**src/rtl/count_ctrl.sv**
```systemverilog
// count_ctrl: run/abort sequencer for an external up-counter.
// A prescaler divides clk into ticks. On each tick the managed counter is
// incremented until it equals the latched limit. At that point done pulses and
// the controller either halts (one-shot) or clears and runs again (auto-reload).
//
// Ports:
//   clk      - single clock, rising edge
//   rst      - synchronous reset, active low
//   start    - run request (level sampled)
//   stop     - abort request (level sampled, wins over start)
//   oneshot  - 1: halt at limit, 0: auto-reload
//   limit    - terminal count, latched when start is accepted
//   presc    - tick period minus one, latched when start is accepted
//   cnt_val  - current value of the managed counter (fed back)
//   cnt_en   - increment enable to the managed counter
//   cnt_clr  - synchronous clear to the managed counter
//   busy     - high in CLEAR and RUN
//   done     - one-cycle pulse when the limit is reached on a tick
//   state    - FSM state (IDLE=0, CLEAR=1, RUN=2, HALT=3)
//
// state | meaning
// IDLE  | waiting for start, strobes low
// CLEAR | one-cycle clear of the managed counter, prescaler zeroed
// RUN   | prescaler counting, increments on ticks until limit
// HALT  | one-shot finished, waiting for stop or a new start

module count_ctrl #(
    parameter int CNT_W = 5,
    parameter int DIV_W = 22
) (
    input  logic             clk,
    input  logic             rst,
    input  logic             start,
    input  logic             stop,
    input  logic             oneshot,
    input  logic [CNT_W-1:0] limit,
    input  logic [DIV_W-1:0] presc,
    input  logic [CNT_W-1:0] cnt_val,
    output logic             cnt_en,
    output logic             cnt_clr,
    output logic             busy,
    output logic             done,
    output logic [1:0]       state
);

    typedef enum logic [1:0] {
        S_IDLE  = 2'd0,
        S_CLEAR = 2'd1,
        S_RUN   = 2'd2,
        S_HALT  = 2'd3
    } state_t;

    state_t             state_q;
    state_t             state_d;
    logic [DIV_W-1:0]   presc_cnt_q;
    logic [DIV_W-1:0]   presc_cnt_d;
    logic [CNT_W-1:0]   limit_l;
    logic [DIV_W-1:0]   presc_l;
    logic               oneshot_l;
    logic               latch_en;
    logic               tick;
    logic               at_limit;

    always_ff @(posedge clk) begin
        if (!rst) begin
            state_q     <= S_IDLE;
            presc_cnt_q <= '0;
            limit_l     <= '0;
            presc_l     <= '0;
            oneshot_l   <= 1'b0;
        end else begin
            state_q     <= state_d;
            presc_cnt_q <= presc_cnt_d;
            if (latch_en) begin
                limit_l   <= limit;
                presc_l   <= presc;
                oneshot_l <= oneshot;
            end
        end
    end

    // Strobes depend only on registered state, prescaler and cnt_val, so
    // start/stop never reach an output combinationally.
    always_comb begin
        tick     = (state_q == S_RUN) && (presc_cnt_q == presc_l);
        at_limit = (cnt_val == limit_l);
        cnt_en   = tick && !at_limit;
        done     = tick && at_limit;
        cnt_clr  = (state_q == S_CLEAR);
        busy     = (state_q == S_CLEAR) || (state_q == S_RUN);
    end

    always_comb begin
        state_d     = state_q;
        presc_cnt_d = '0;
        latch_en    = 1'b0;
        case (state_q)
            S_IDLE: begin
                if (start && !stop) begin
                    state_d  = S_CLEAR;
                    latch_en = 1'b1;
                end
            end
            S_CLEAR: begin
                state_d = stop ? S_IDLE : S_RUN;
            end
            S_RUN: begin
                presc_cnt_d = tick ? '0 : presc_cnt_q + DIV_W'(1);
                if (stop) begin
                    state_d = S_IDLE;
                end else if (done) begin
                    // auto-reload keeps the latched settings; only a fresh
                    // accept from IDLE/HALT relatches
                    state_d = oneshot_l ? S_HALT : S_CLEAR;
                end
            end
            S_HALT: begin
                if (stop) begin
                    state_d = S_IDLE;
                end else if (start) begin
                    state_d  = S_CLEAR;
                    latch_en = 1'b1;
                end
            end
            default: state_d = S_IDLE;
        endcase
    end

    assign state = state_q;

endmodule

```
**config.mk**
```make
export PLATFORM = asap7
export DESIGN_NAME = count_ctrl
export DESIGN_NICKNAME = d
export VERILOG_FILES = /design/src/rtl/count_ctrl.sv
export SDC_FILE = /design/constraint.sdc
export NUM_CORES = 1
export LEC_CHECK = 0
export BUFFER_PORTS_ARGS = -buffer_cell BUFx2_ASAP7_75t_R
export CAP_MARGIN = 20
export CORE_MARGIN = 1
export CORE_UTILIZATION = 30
export CORNER = TC
export CTS_CLUSTER_DIAMETER = 15
export DETAILED_ROUTE_END_ITERATION = 10
export HOLD_SLACK_MARGIN = 12.0
export PLACE_DENSITY = 0.54
export SETUP_SLACK_MARGIN = 40.0
export SYNTH_ARGS = -nofsm -noshare
export SYNTH_HDL_FRONTEND = slang
export SYNTH_SLANG_ARGS = --single-unit
export TNS_END_PERCENT = 10
```
**constraint.sdc**
```tcl
# times in ps, capacitances in fF
create_clock -name clk -period 350 [get_ports clk]
set_input_delay 17.5 -clock clk [delete_from_list [all_inputs] [get_ports clk]]
set_output_delay 17.5 -clock clk [all_outputs]
set_load 1 [all_outputs]
```
# Word-level counts from Yosys, hierarchy flattened

Index checks and enable logic that the tools add are counted.

Bits in registers: 52
Input port bits: 37
Output and inout port bits: 6
Logic and storage cells: 38

Bitwise logic cells: 2
Eq/ne operators: 8
Mux-type cells: 12
$add $sub $neg: 1
Reduce and logical (&&, ||, !) cells: 10

Operators by type and width:

| kind                                                 | count |
|---|---|
| adder 22 x 1 -> 22 bit (second input constant)       | 1 |
| equality test 22 bit                                 | 1 |
| two-way mux 2 bit                                    | 7 |
| one-hot mux 2 bit (4 select lines)                   | 1 |
| != test 3 bit (second input constant)                | 2 |
| equality test 5 bit                                  | 1 |
| equality test 2 bit (second input constant)          | 2 |
| logical AND 1 bit                                    | 4 |
| two-way mux 1 bit                                    | 3 |
| AND reduction 3 bit                                  | 1 |
| OR reduction 3 bit                                   | 1 |
| equality test 2 x 1 -> 1 bit (second input constant) | 1 |
| zero test 1 bit                                      | 2 |
| zero test 2 bit                                      | 1 |
| != test 2 bit (second input constant)                | 1 |
| NOT 1 bit                                            | 2 |
| one-hot mux 1 bit (2 select lines)                   | 1 |
| logical OR 1 bit                                     | 1 |

# Longest topological paths before layout

Gate-level depths: netlist (run 1).

Depth in word-level cells: 6
Gate-level depth with buffers: 8
Gate-level depth less buffers: 6

# Worst setup path before layout (run 1)

Ideal clock, no wire load.

Path kind: reg2reg
Start point: register presc_cnt_q[0]
End point: register presc_cnt_q[21]
Buffers on the path: 1
Slack: 24.6 ps
Data required time: 335.1 ps
Cell stages (with the launch flop): 8
Arrival time: 310.5 ps
Library setup time: 14.9 ps
Path through: DFFHQNx1 -> OR5x1 -> OR4x1 -> BUFx3 -> OR4x1 -> OR3x1 -> XNOR2x1 -> AND2x4

Cells in the longest elaborated chain, start to end: 3
Elaborated cells on any way between the ends: 4
Classes of those cells: add/sub: 1; eq/ne: 1; reduce/logical: 2

Ends and longest elaborated chain:

| what                                                           | RTL line | source |
|---|---|---|
| start, declared                                                | 55       | `logic [DIV_W-1:0] presc_cnt_q;` |
| start signal, assigned                                         | 73       | `presc_cnt_q <= presc_cnt_d;` |
| branches (longest 3 deep; another with adder 22 x 1 -> 22 bit) | -        |  |

Several ways; the timed one is not identified.
A chain may end at the register's enable or synchronous reset.

# Worst setup path in the final report (run 1)

Start point: register presc_cnt_q[4]
End point: register presc_cnt_q[11]

Same word-level chain as after synthesis.

==> results.toml, run 1 <==
[status]
outcome = "complete, no violations"

[timing]
finalClockSkew_ps = 5.01
period_share_pct = 88.4
min_period_ps = 309
setup_viol = 0
hold_violations = 0
worstMarginPinSlew_ps = 107
fmax_mhz = 3230
rsz0062_at_grt = "true"
slew_viol_final = 0
fin_tns_setup_ps = 0
relSlewSlack_pct = 66.7

[critical_path]
r2r_end = "presc_cnt_q[11]$_SDFF_PP0_"
crit_arrival_ps = 356
ff2ff_path_depth = 7
r2r_slack_ps = 41
worstPathMaxFanout = 5
cp-start-kind = "register"
startpoint = "presc_cnt_q[4]$_SDFF_PP0_"
end_kind = "register"
critical_path_class = "reg -> reg"
worstReg2RegStart = "presc_cnt_q[4]$_SDFF_PP0_"
worstPathRequired_ps = 397

[floorplan]
die_w_um = 12.9
die_y_um = 12.9
core_area_sq_um = 117
core.rowCount = 40
ios = 43
die-area_sq_um = 167
start_util_pct = 30.6

[yosys]
synth_cells = 254
async_flop_share_pct = 0
synth_xor_area_share_pct = 11.3
synthSimpleGateAreaFrac_pct = 26.0
synth_ff_type = "DFFHQNx1"
seq_area_frac_synth_pct = 42.3
synth.avg_cell_area_sq_um = 0.141
netlist_area_sq_um = 35.8
synthAdderAreaFrac_pct = 0
synth_compound_area_share_pct = 16.1
synth-seq-cells = 52
yosysWarnings = 1
synth_nets = 291
synth_cell_types = 26
synth_comb_area_leader = "simple AND/OR/NAND/NOR gates"

[finish]
layout_common_cells = "BUFx2, DFFHQNx1, NAND2x1"
antennaDiodeCount = 0
syn_to_final_growth_pct = 33.0
final_common_cell = "BUFx2"
final_cells = 452
final_layout_size_suffix_gt1_share_pct = 56.2
fin_nets = 409

[route]
wl_per_cell_um = 1.47
drt_iter0_markers = 37
vias = 2626
vias_per_cell = 5.81
m3WireLength_um = 329
ant_nets = 0
first_pass_iters = 3
wl_um = 663
wl_m2_um = 264
drc = 0
wl_m4_um = 46

[global_routing]
grt_pass1_wl_um = 1100
grt.total_usage_pct = 5.04
grt_pass1_vias = 2702
gr-total-overflow = 0
grt_start_max_net_pins = 57

[hold_path]
hold_depth = 5
min_delay_worst_endpoint = "state[0]$_SDFFE_PN0P_"
hold_path.startpoint = "stop"
hp-class = "in -> reg"

[power_and_ir_drop]
p_total_mw = 0.377
power.leakage_nw = 44.0
p_seq_share_pct = 52.9
clock_power_share_pct = 25.2
p_comb_share_pct = 22.0
switching_power_mw = 0.0955
power_density_nw_per_um2 = 7910
p_sw_share_pct = 25.4
vdd_drop_max_v = 0.00206
internal_power_mw = 0.281

[cts]
clkTransAtPathRegs_ps = 28
numCtsBuffers = 5
clk_path_buf_depth = 2
cts_tree = "done"
root_buffer = "BUFx4"
insertion_delay_ps = 59
cts_max_level = 2
clock_sinks = 52

[place]
port_buffers = 42
place_hpwl_um = 468
dp_cells = 372
gp_congestion = 0.551

[job]
cap_viol_max_count = 0
[critical path, cell delays in order (launching register included)]
cell and delay, ps:
DFFHQNx1 65, OR5x1 55, OR4x1 46, BUFx3 29, OR3x1 38, OR2x2 29
NAND2x1 11, AND3x1 25
[power by group through the flow]
stage / Clock (mW) / Combinational, mW / Sequential [mW]
detailed placement: 0 / 0.0705 / 0.207
CTS: 0.0968 / 0.0827 / 0.199
global placement: 0 / 0.0702 / 0.207
finish: 0.0948 / 0.0828 / 0.199
global route: 0.101 / 0.0875 / 0.200
floorplan: 0 / 0.0567 / 0.206
[logic make-up after synthesis]
| group | count (synthesis) |
|---|---|
| simple gates | 103 |
| xor+xnor | 25 |
| flops | 52 |
| buf+inv | 26 |
| compound gates | 48 |
[per-stage QoR]
stage / hold slack, ps / utilization [%] / setup slack (ps) / area (sq um)
final: 11.4 / 40.6 / 40.7 / 47.6
after global routing: 13.4 / 40.6 / 33.5 / 47.6
after CTS: 12.1 / 40.1 / 36.0 / 47.0
after detailed placement: 53.3 / 35.0 / 30.3 / 41.1
after global placement: 53.2 / 35.0 / 34.5 / 41.1
after floorplan: 36.8 / - / 24.6 / 35.8
[timing repair]
| action | CTS | global route |
|---|---|---|
| endpoints found under the setup margin | 4 | 9 |
| hold buffers | 57 | 0 |
| pin swaps | 2 | 9 |
| resized for setup | 3 | 2 |
| setup buffers | 9 | 7 |
| hold endpoints to repair | 30 | 0 |
[registers in the layout, indices dropped and copies added (netlist names)]
signal       count
presc_cnt_q     22
presc_l         22
limit_l          5
oneshot_l        1
state            2
[synthesized netlist by cell type, types with 2 or more instances]
cell      number  area, sq um
AND2x2        11        0.962
AND3x1        18         1.57
AND4x1         6        0.612
AND5x1         3        0.350
AO21x1         2        0.175
AOI22x1        4        0.583
BUFx2          9        0.656
BUFx3          3        0.262
DFFHQNx1      52         15.2
INVx1         14        0.612
NAND2x1       41         3.59
NOR2x1         2        0.175
OA211x2       30         3.50
OA21x2         2        0.204
OAI21x1        7        0.816
OR2x2          7        0.612
OR3x1          9        0.787
OR4x1          4        0.408
XNOR2x1        2        0.350
XNOR2x2       15         2.41
XOR2x2         8         1.28
[worst max path at each step]
| stage | end | cells after the start |
|---|---|---|
| after floorplan | presc_cnt_q[21]$_SDFF_PP0_ | 7 |
| after global placement | presc_cnt_q[11]$_SDFF_PP0_ | 7 |
| after detailed placement | presc_cnt_q[11]$_SDFF_PP0_ | 7 |
| after CTS | done | 5 |
| after global routing | done | 5 |
| final | presc_cnt_q[11]$_SDFF_PP0_ | 7 |
[layout make-up]
| class | count | area, sq um |
|---|---|---|
| fillers | 600 | 69.6 |
| well taps | 80 | 2.33 |
| inverters | 14 | 0.612 |
| flip-flops and latches | 52 | 15.2 |
| repair buffers | 123 | 9.40 |
| clock buffers | 7 | 0.787 |
| multi-input cells | 176 | 19.3 |
[metal layers]
layer | track usage [%] | share of wire [%]
M6 | 0 | 0
M7 | 0 | 0
M4 | 2.04 | 6.9
M3 | 10.7 | 50
M2 | 10.4 | 40
M5 | 1.39 | 3.5
Power figures use the tool's default switching activity.
==> run 2, diff against run 1 <==
Settings changed: CTS_CLUSTER_SIZE set to 10, REMOVE_ABC_BUFFERS set to 1.
==> run 2 against run 1 <==
- first-iteration DRC count increased by 14%
- largest power group unchanged
- critical path depth is 1 lower
- clock power grew 2.4%
- fmax is 2.7% lower
==> results.toml, run 2 (synthesis results as in run 1) <==
[status]
outcome = "complete, no violations"

[finish]
reg_top3 = "presc_cnt_q x22, presc_l x22, limit_l x5"
fin_nets = 398
final_layout_size_suffix_gt1_share_pct = 55.2
antennaDiodeCount = 0
syn_to_final_growth_pct = 30.5
fin_area_sq_um = 46.8
final_common_cell = "BUFx2"
layout_common_cells = "BUFx2, DFFHQNx1, NAND2x1"

[global_routing]
grt_pass1_vias = 2538
grt_use_m3_pct = 8.97
gr-total-overflow = 0
top_usage_layer = "M2"
grt_use_m2_pct = 11.3
grt.total_usage_pct = 4.83
gr-usage-m4_pct = 1.83
grt_start_max_net_pins = 57
grt_pass1_wl_um = 1060

[cts]
cts_max_level = 2
clk_path_buf_depth = 2
insertion_delay_ps = 59
clock_sinks = 52
clkTransAtPathRegs_ps = 28
cts_tree = "done"
numCtsBuffers = 5
root_buffer = "BUFx4"

[power_and_ir_drop]
p_seq_share_pct = 52.7
power_density_nw_per_um2 = 8090
clock_power_share_pct = 25.7
internal_power_mw = 0.282
vdd_drop_max_v = 0.00296
p_comb_share_pct = 21.7
switching_power_mw = 0.0964
p_sw_share_pct = 25.5
power.leakage_nw = 41.7

[floorplan]
ios = 43
start_util_pct = 30.6
die_y_um = 12.9
core.rowCount = 40
die_w_um = 12.9
core_area_sq_um = 117
die-area_sq_um = 167

[critical_path]
max_stage_delay_ps = 58
worstPathRequired_ps = 333
end_kind = "output pin"
critPathTopFamily = "simple AND/OR/NAND/NOR gates"
path_cells = "BUFx3, XNOR2x2, AND4x1, AND4x2, AND5x2, BUFx3"
cp_slowest_cell = "DFFHQNx1"
ff2ff_path_depth = 6
crit_arrival_ps = 300
path_depth = 6
cp-start-kind = "register"
path_common_cell = "BUFx3"
r2r_slack_ps = 36
cp_num_buf_inv = 2
worstPathMaxFanout = 3
critical_path_class = "reg -> out"

[route]
vias = 2524
ant_nets = 0
wl_m2_um = 293
first_pass_iters = 3
wl_per_cell_um = 1.45
m3WireLength_um = 281
wl_m4_um = 39
drc = 0
wl_um = 639
vias_per_cell = 5.71
drt_iter0_markers = 42

[timing]
setup_ws_ps = 32.1
setup_viol = 0
fmax_mhz = 3150
slew_viol_final = 0
finalClockSkew_ps = 4.37
hold_violations = 0
worstMarginPinSlew_ps = 102
whs_ps = 15.5
rsz0062_at_grt = "true"
relSlewSlack_pct = 68.1
min_period_ps = 318
period_share_pct = 90.8
fin_tns_setup_ps = 0

[job]
cap_viol_max_count = 0

[place]
port_buffers = 42
dpl_cell_area_sq_um = 41.0
pre_cts_slack_ps = 26.5
place_hpwl_um = 442
gp_congestion = 0.502

[hold_path]
hold_depth = 3
hp-class = "in -> reg"
[run 2: changes by cell type in the layout (fill, tap and decap cells not counted), sizes merged]
cell	previous run	this run
BUF	130	119
INV	14	15
[run 2: path summary, 6_finish.rpt]
| check | startpoint | end |
|---|---|---|
| setup reg to reg | presc_cnt_q[4]$_SDFF_PP0_ | presc_cnt_q[21]$_SDFF_PP0_ |
| hold reg to reg | state[0]$_SDFFE_PN0P_ | state[0]$_SDFFE_PN0P_ |
| setup / recovery | presc_cnt_q[0]$_SDFF_PP0_ | done |
| hold / removal | rst | state[0]$_SDFFE_PN0P_ |
[run 2: through the flow]
step / utilization, % / instances / power, mW
final: 39.9 / 442 / 0.378
after global routing: 39.9 / 442 / 0.391
after CTS: 39.9 / 442 / 0.382
after detailed placement: 35.0 / 371 / 0.277
after global placement: 35.0 / 371 / 0.277
after floorplan: - / 242 / 0.262
[run 2: worst min-delay path, cell delays in order]
cell      delay (ps)
BUFx2             42
OAI21x1           16
AOI211x1          11
[run 2: final cells by class]
| cell class | instances | area, sq um |
|---|---|---|
| clock inverters | 1 | 0.0729 |
| clock buffers | 7 | 0.787 |
| flip-flops and latches | 52 | 15.2 |
| well taps | 80 | 2.33 |
| multi-input cells | 176 | 19.4 |
| repair buffers | 112 | 8.43 |
| fillers | 619 | 70.5 |
| inverters | 14 | 0.612 |
[run 2: layer usage]
metal / vias to the layer above / part of all wire [%]
M5: 0 / 3.9
M6: 0 / 0
M7: - / 0
M4: 27 / 6.1
M1: 1092 / -
M3: 70 / 44
M2: 1335 / 46
[run 2: power groups by stage]
stage	Clock, mW	Sequential [mW]	Combinational, mW
6_report	0.0971	0.199	0.0819
5_1_grt	0.105	0.200	0.0863
4_1_cts	0.100	0.199	0.0826
3_5_place_dp	0	0.207	0.0702
3_3_place_gp	0	0.207	0.0699
2_1_floorplan	0	0.206	0.0558
[run 2: timing repair]
item / 4_1_cts / 5_1_grt
gates resized for setup: 6 / 0
endpoints found under the setup margin: 6 / 7
pin swaps: 4 / 0
setup buffers: 5 / 0
hold buffers: 58 / 0
endpoints found under the hold margin: 30 / 0
==> run 3, diff against run 2 <==
Settings changed: BUFFER_PORTS_ARGS -buffer_cell BUFx2_ASAP7_75t_R to -buffer_cell BUFx3_ASAP7_75t_R.
==> run 3 against run 2 <==
- worst hold slack better by 1.5 ps
- critical endpoint unchanged
- core utilization is 0.62 points higher
- first-iteration DRC count stayed put
- largest power group unchanged
- setup slack worse by 2.2 ps
- final cell count is 0.23% higher
- non-clock buffer count is 1 higher
- fmax is 0.67% lower
- global-route usage hardly changed
- critical path type unchanged
- sequential share of layout area is 0.50 points lower
- via count is 1.8% higher
==> results.toml, run 3 (synthesis results as in run 1) <==
[status]
outcome = "complete, no violations"

[cts]
cts_max_level = 2
cts_tree = "done"
insertion_delay_ps = 60
clkTransAtPathRegs_ps = 31
numCtsBuffers = 5
clock_sinks = 52
root_buffer = "BUFx4"
clk_path_buf_depth = 2

[power_and_ir_drop]
clock_power_share_pct = 26.6
internal_power_mw = 0.285
p_seq_share_pct = 51.3
vdd_drop_max_v = 0.00286
p_sw_share_pct = 26.6
power.leakage_nw = 43.4
switching_power_mw = 0.103
p_comb_share_pct = 22.1
power_density_nw_per_um2 = 8180

[finish]
final_common_cell = "BUFx2"
fin_nets = 399
syn_to_final_growth_pct = 32.5
final_layout_size_suffix_gt1_share_pct = 55.4
final_util_pct = 40.5
reg_top3 = "presc_cnt_q x22, presc_l x22, limit_l x5"
fin_area_sq_um = 47.5
final_cells = 443
layout_common_cells = "BUFx2, BUFx3, DFFHQNx1"
antennaDiodeCount = 0

[route]
wl_m4_um = 38
vias_per_cell = 5.80
wl_m2_um = 288
highest_layer = "M5"
m3WireLength_um = 296
ant_nets = 0
wl_per_cell_um = 1.47
drt_iter0_markers = 42
wl_um = 649
vias = 2569
drc = 0
first_pass_iters = 3

[floorplan]
die_y_um = 12.9
ios = 43
start_util_pct = 30.6
core.rowCount = 40
die_w_um = 12.9
core_area_sq_um = 117
die-area_sq_um = 167

[critical_path]
cp-start-kind = "register"
max_stage_delay_ps = 57
end_kind = "output pin"
crit_arrival_ps = 303
critical_path_class = "reg -> out"
worstPathMaxFanout = 3
worstPathRequired_ps = 333
cp_num_buf_inv = 2
cp_slowest_cell = "DFFHQNx1"
path_cells = "BUFx3, XNOR2x2, AND4x1, AND4x2, AND5x2, BUFx3"
path_common_cell = "BUFx3"
critPathTopFamily = "simple AND/OR/NAND/NOR gates"

[job]
cap_viol_max_count = 0

[global_routing]
gr-total-overflow = 0
grt.total_usage_pct = 4.87
grt_start_max_net_pins = 57
grt_pass1_wl_um = 1060
grt_pass1_vias = 2561

[timing]
fmax_mhz = 3120
setup_viol = 0
period_share_pct = 91.4
finalClockSkew_ps = 4.22
min_period_ps = 320
rsz0062_at_grt = "true"
setup_ws_ps = 29.9
relSlewSlack_pct = 68.0
hold_violations = 0
worstMarginPinSlew_ps = 102
slew_viol_final = 0

[place]
pre_cts_slack_ps = 26.4
gp_congestion = 0.498
port_buffers = 42
place_hpwl_um = 443
dpl_cell_area_sq_um = 41.6
dp_cells = 371

[hold_path]
hp-class = "in -> reg"
==> run 3: routing by layer <==
| metal | vias up | GRT usage [%] |
|---|---|---|
| M7 | - | 0 |
| M6 | 0 | 0 |
| M5 | 0 | 1.81 |
| M4 | 30 | 1.66 |
| M3 | 74 | 9.33 |
| M2 | 1369 | 11.1 |
| M1 | 1096 | - |
==> run 3: worst paths after layout <==
| kind | endpoint | slack (ps) | startpoint | cells past startpoint |
|---|---|---|---|---|
| setup reg to reg | presc_cnt_q[21]$_SDFF_PP0_ | 37 | presc_cnt_q[4]$_SDFF_PP0_ | 6 |
| hold / removal | state[0]$_SDFFE_PN0P_ | 17 | rst | 4 |
| hold reg to reg | state[0]$_SDFFE_PN0P_ | 66 | state[0]$_SDFFE_PN0P_ | 1 |
| setup / recovery | done | 30 | presc_cnt_q[1]$_SDFF_PP0_ | 6 |
==> run 3: power groups by stage <==
| stage | combinational, mW | sequential [mW] | clock, mW |
|---|---|---|---|
| finish | 0.0858 | 0.199 | 0.103 |
| global route | 0.0901 | 0.200 | 0.112 |
| CTS | 0.0865 | 0.199 | 0.106 |
| detailed placement | 0.0736 | 0.207 | 0 |
| global placement | 0.0732 | 0.207 | 0 |
| floorplan | 0.0558 | 0.206 | 0 |
==> run 3: stage by stage <==
step | power (mW) | hold WS [ps] | TNS (ps)
after detailed placement | 0.281 | 52.0 | 0
after CTS | 0.392 | 15.2 | 0
final | 0.388 | 16.9 | 0
after floorplan | 0.262 | 20.0 | -1537
after global routing | 0.401 | 13.9 | 0
after global placement | 0.280 | 51.9 | 0
==> run 3: cell type report <==
cell class,instances,area (sq um)
Sequential cell,52,15.2
Clock buffer,6,0.714
Clock inverter,2,0.219
Tap cell,80,2.33
Fill cell,611,69.7
Inverter,14,0.612
Timing Repair Buffer,113,9.08
Multi-Input combinational cell,176,19.4
==> run 3: repair_timing <==
| action | in CTS | in global routing |
|---|---|---|
| setup endpoints to repair | 6 | 11 |
| gates resized for setup | 4 | 0 |
| pin swaps | 3 | 0 |
| setup buffers | 5 | 0 |
| hold buffers | 59 | 0 |
| hold endpoints to repair | 30 | 0 |
| cloned | 0 | 0 |
==> run 3: worst reg2reg max path, delay by kind of cell, from the launching register on <==
family	cells	stage delay (ps)
flip-flops	1	58
XOR/XNOR	1	16
AND/OR/NAND/NOR	5	228
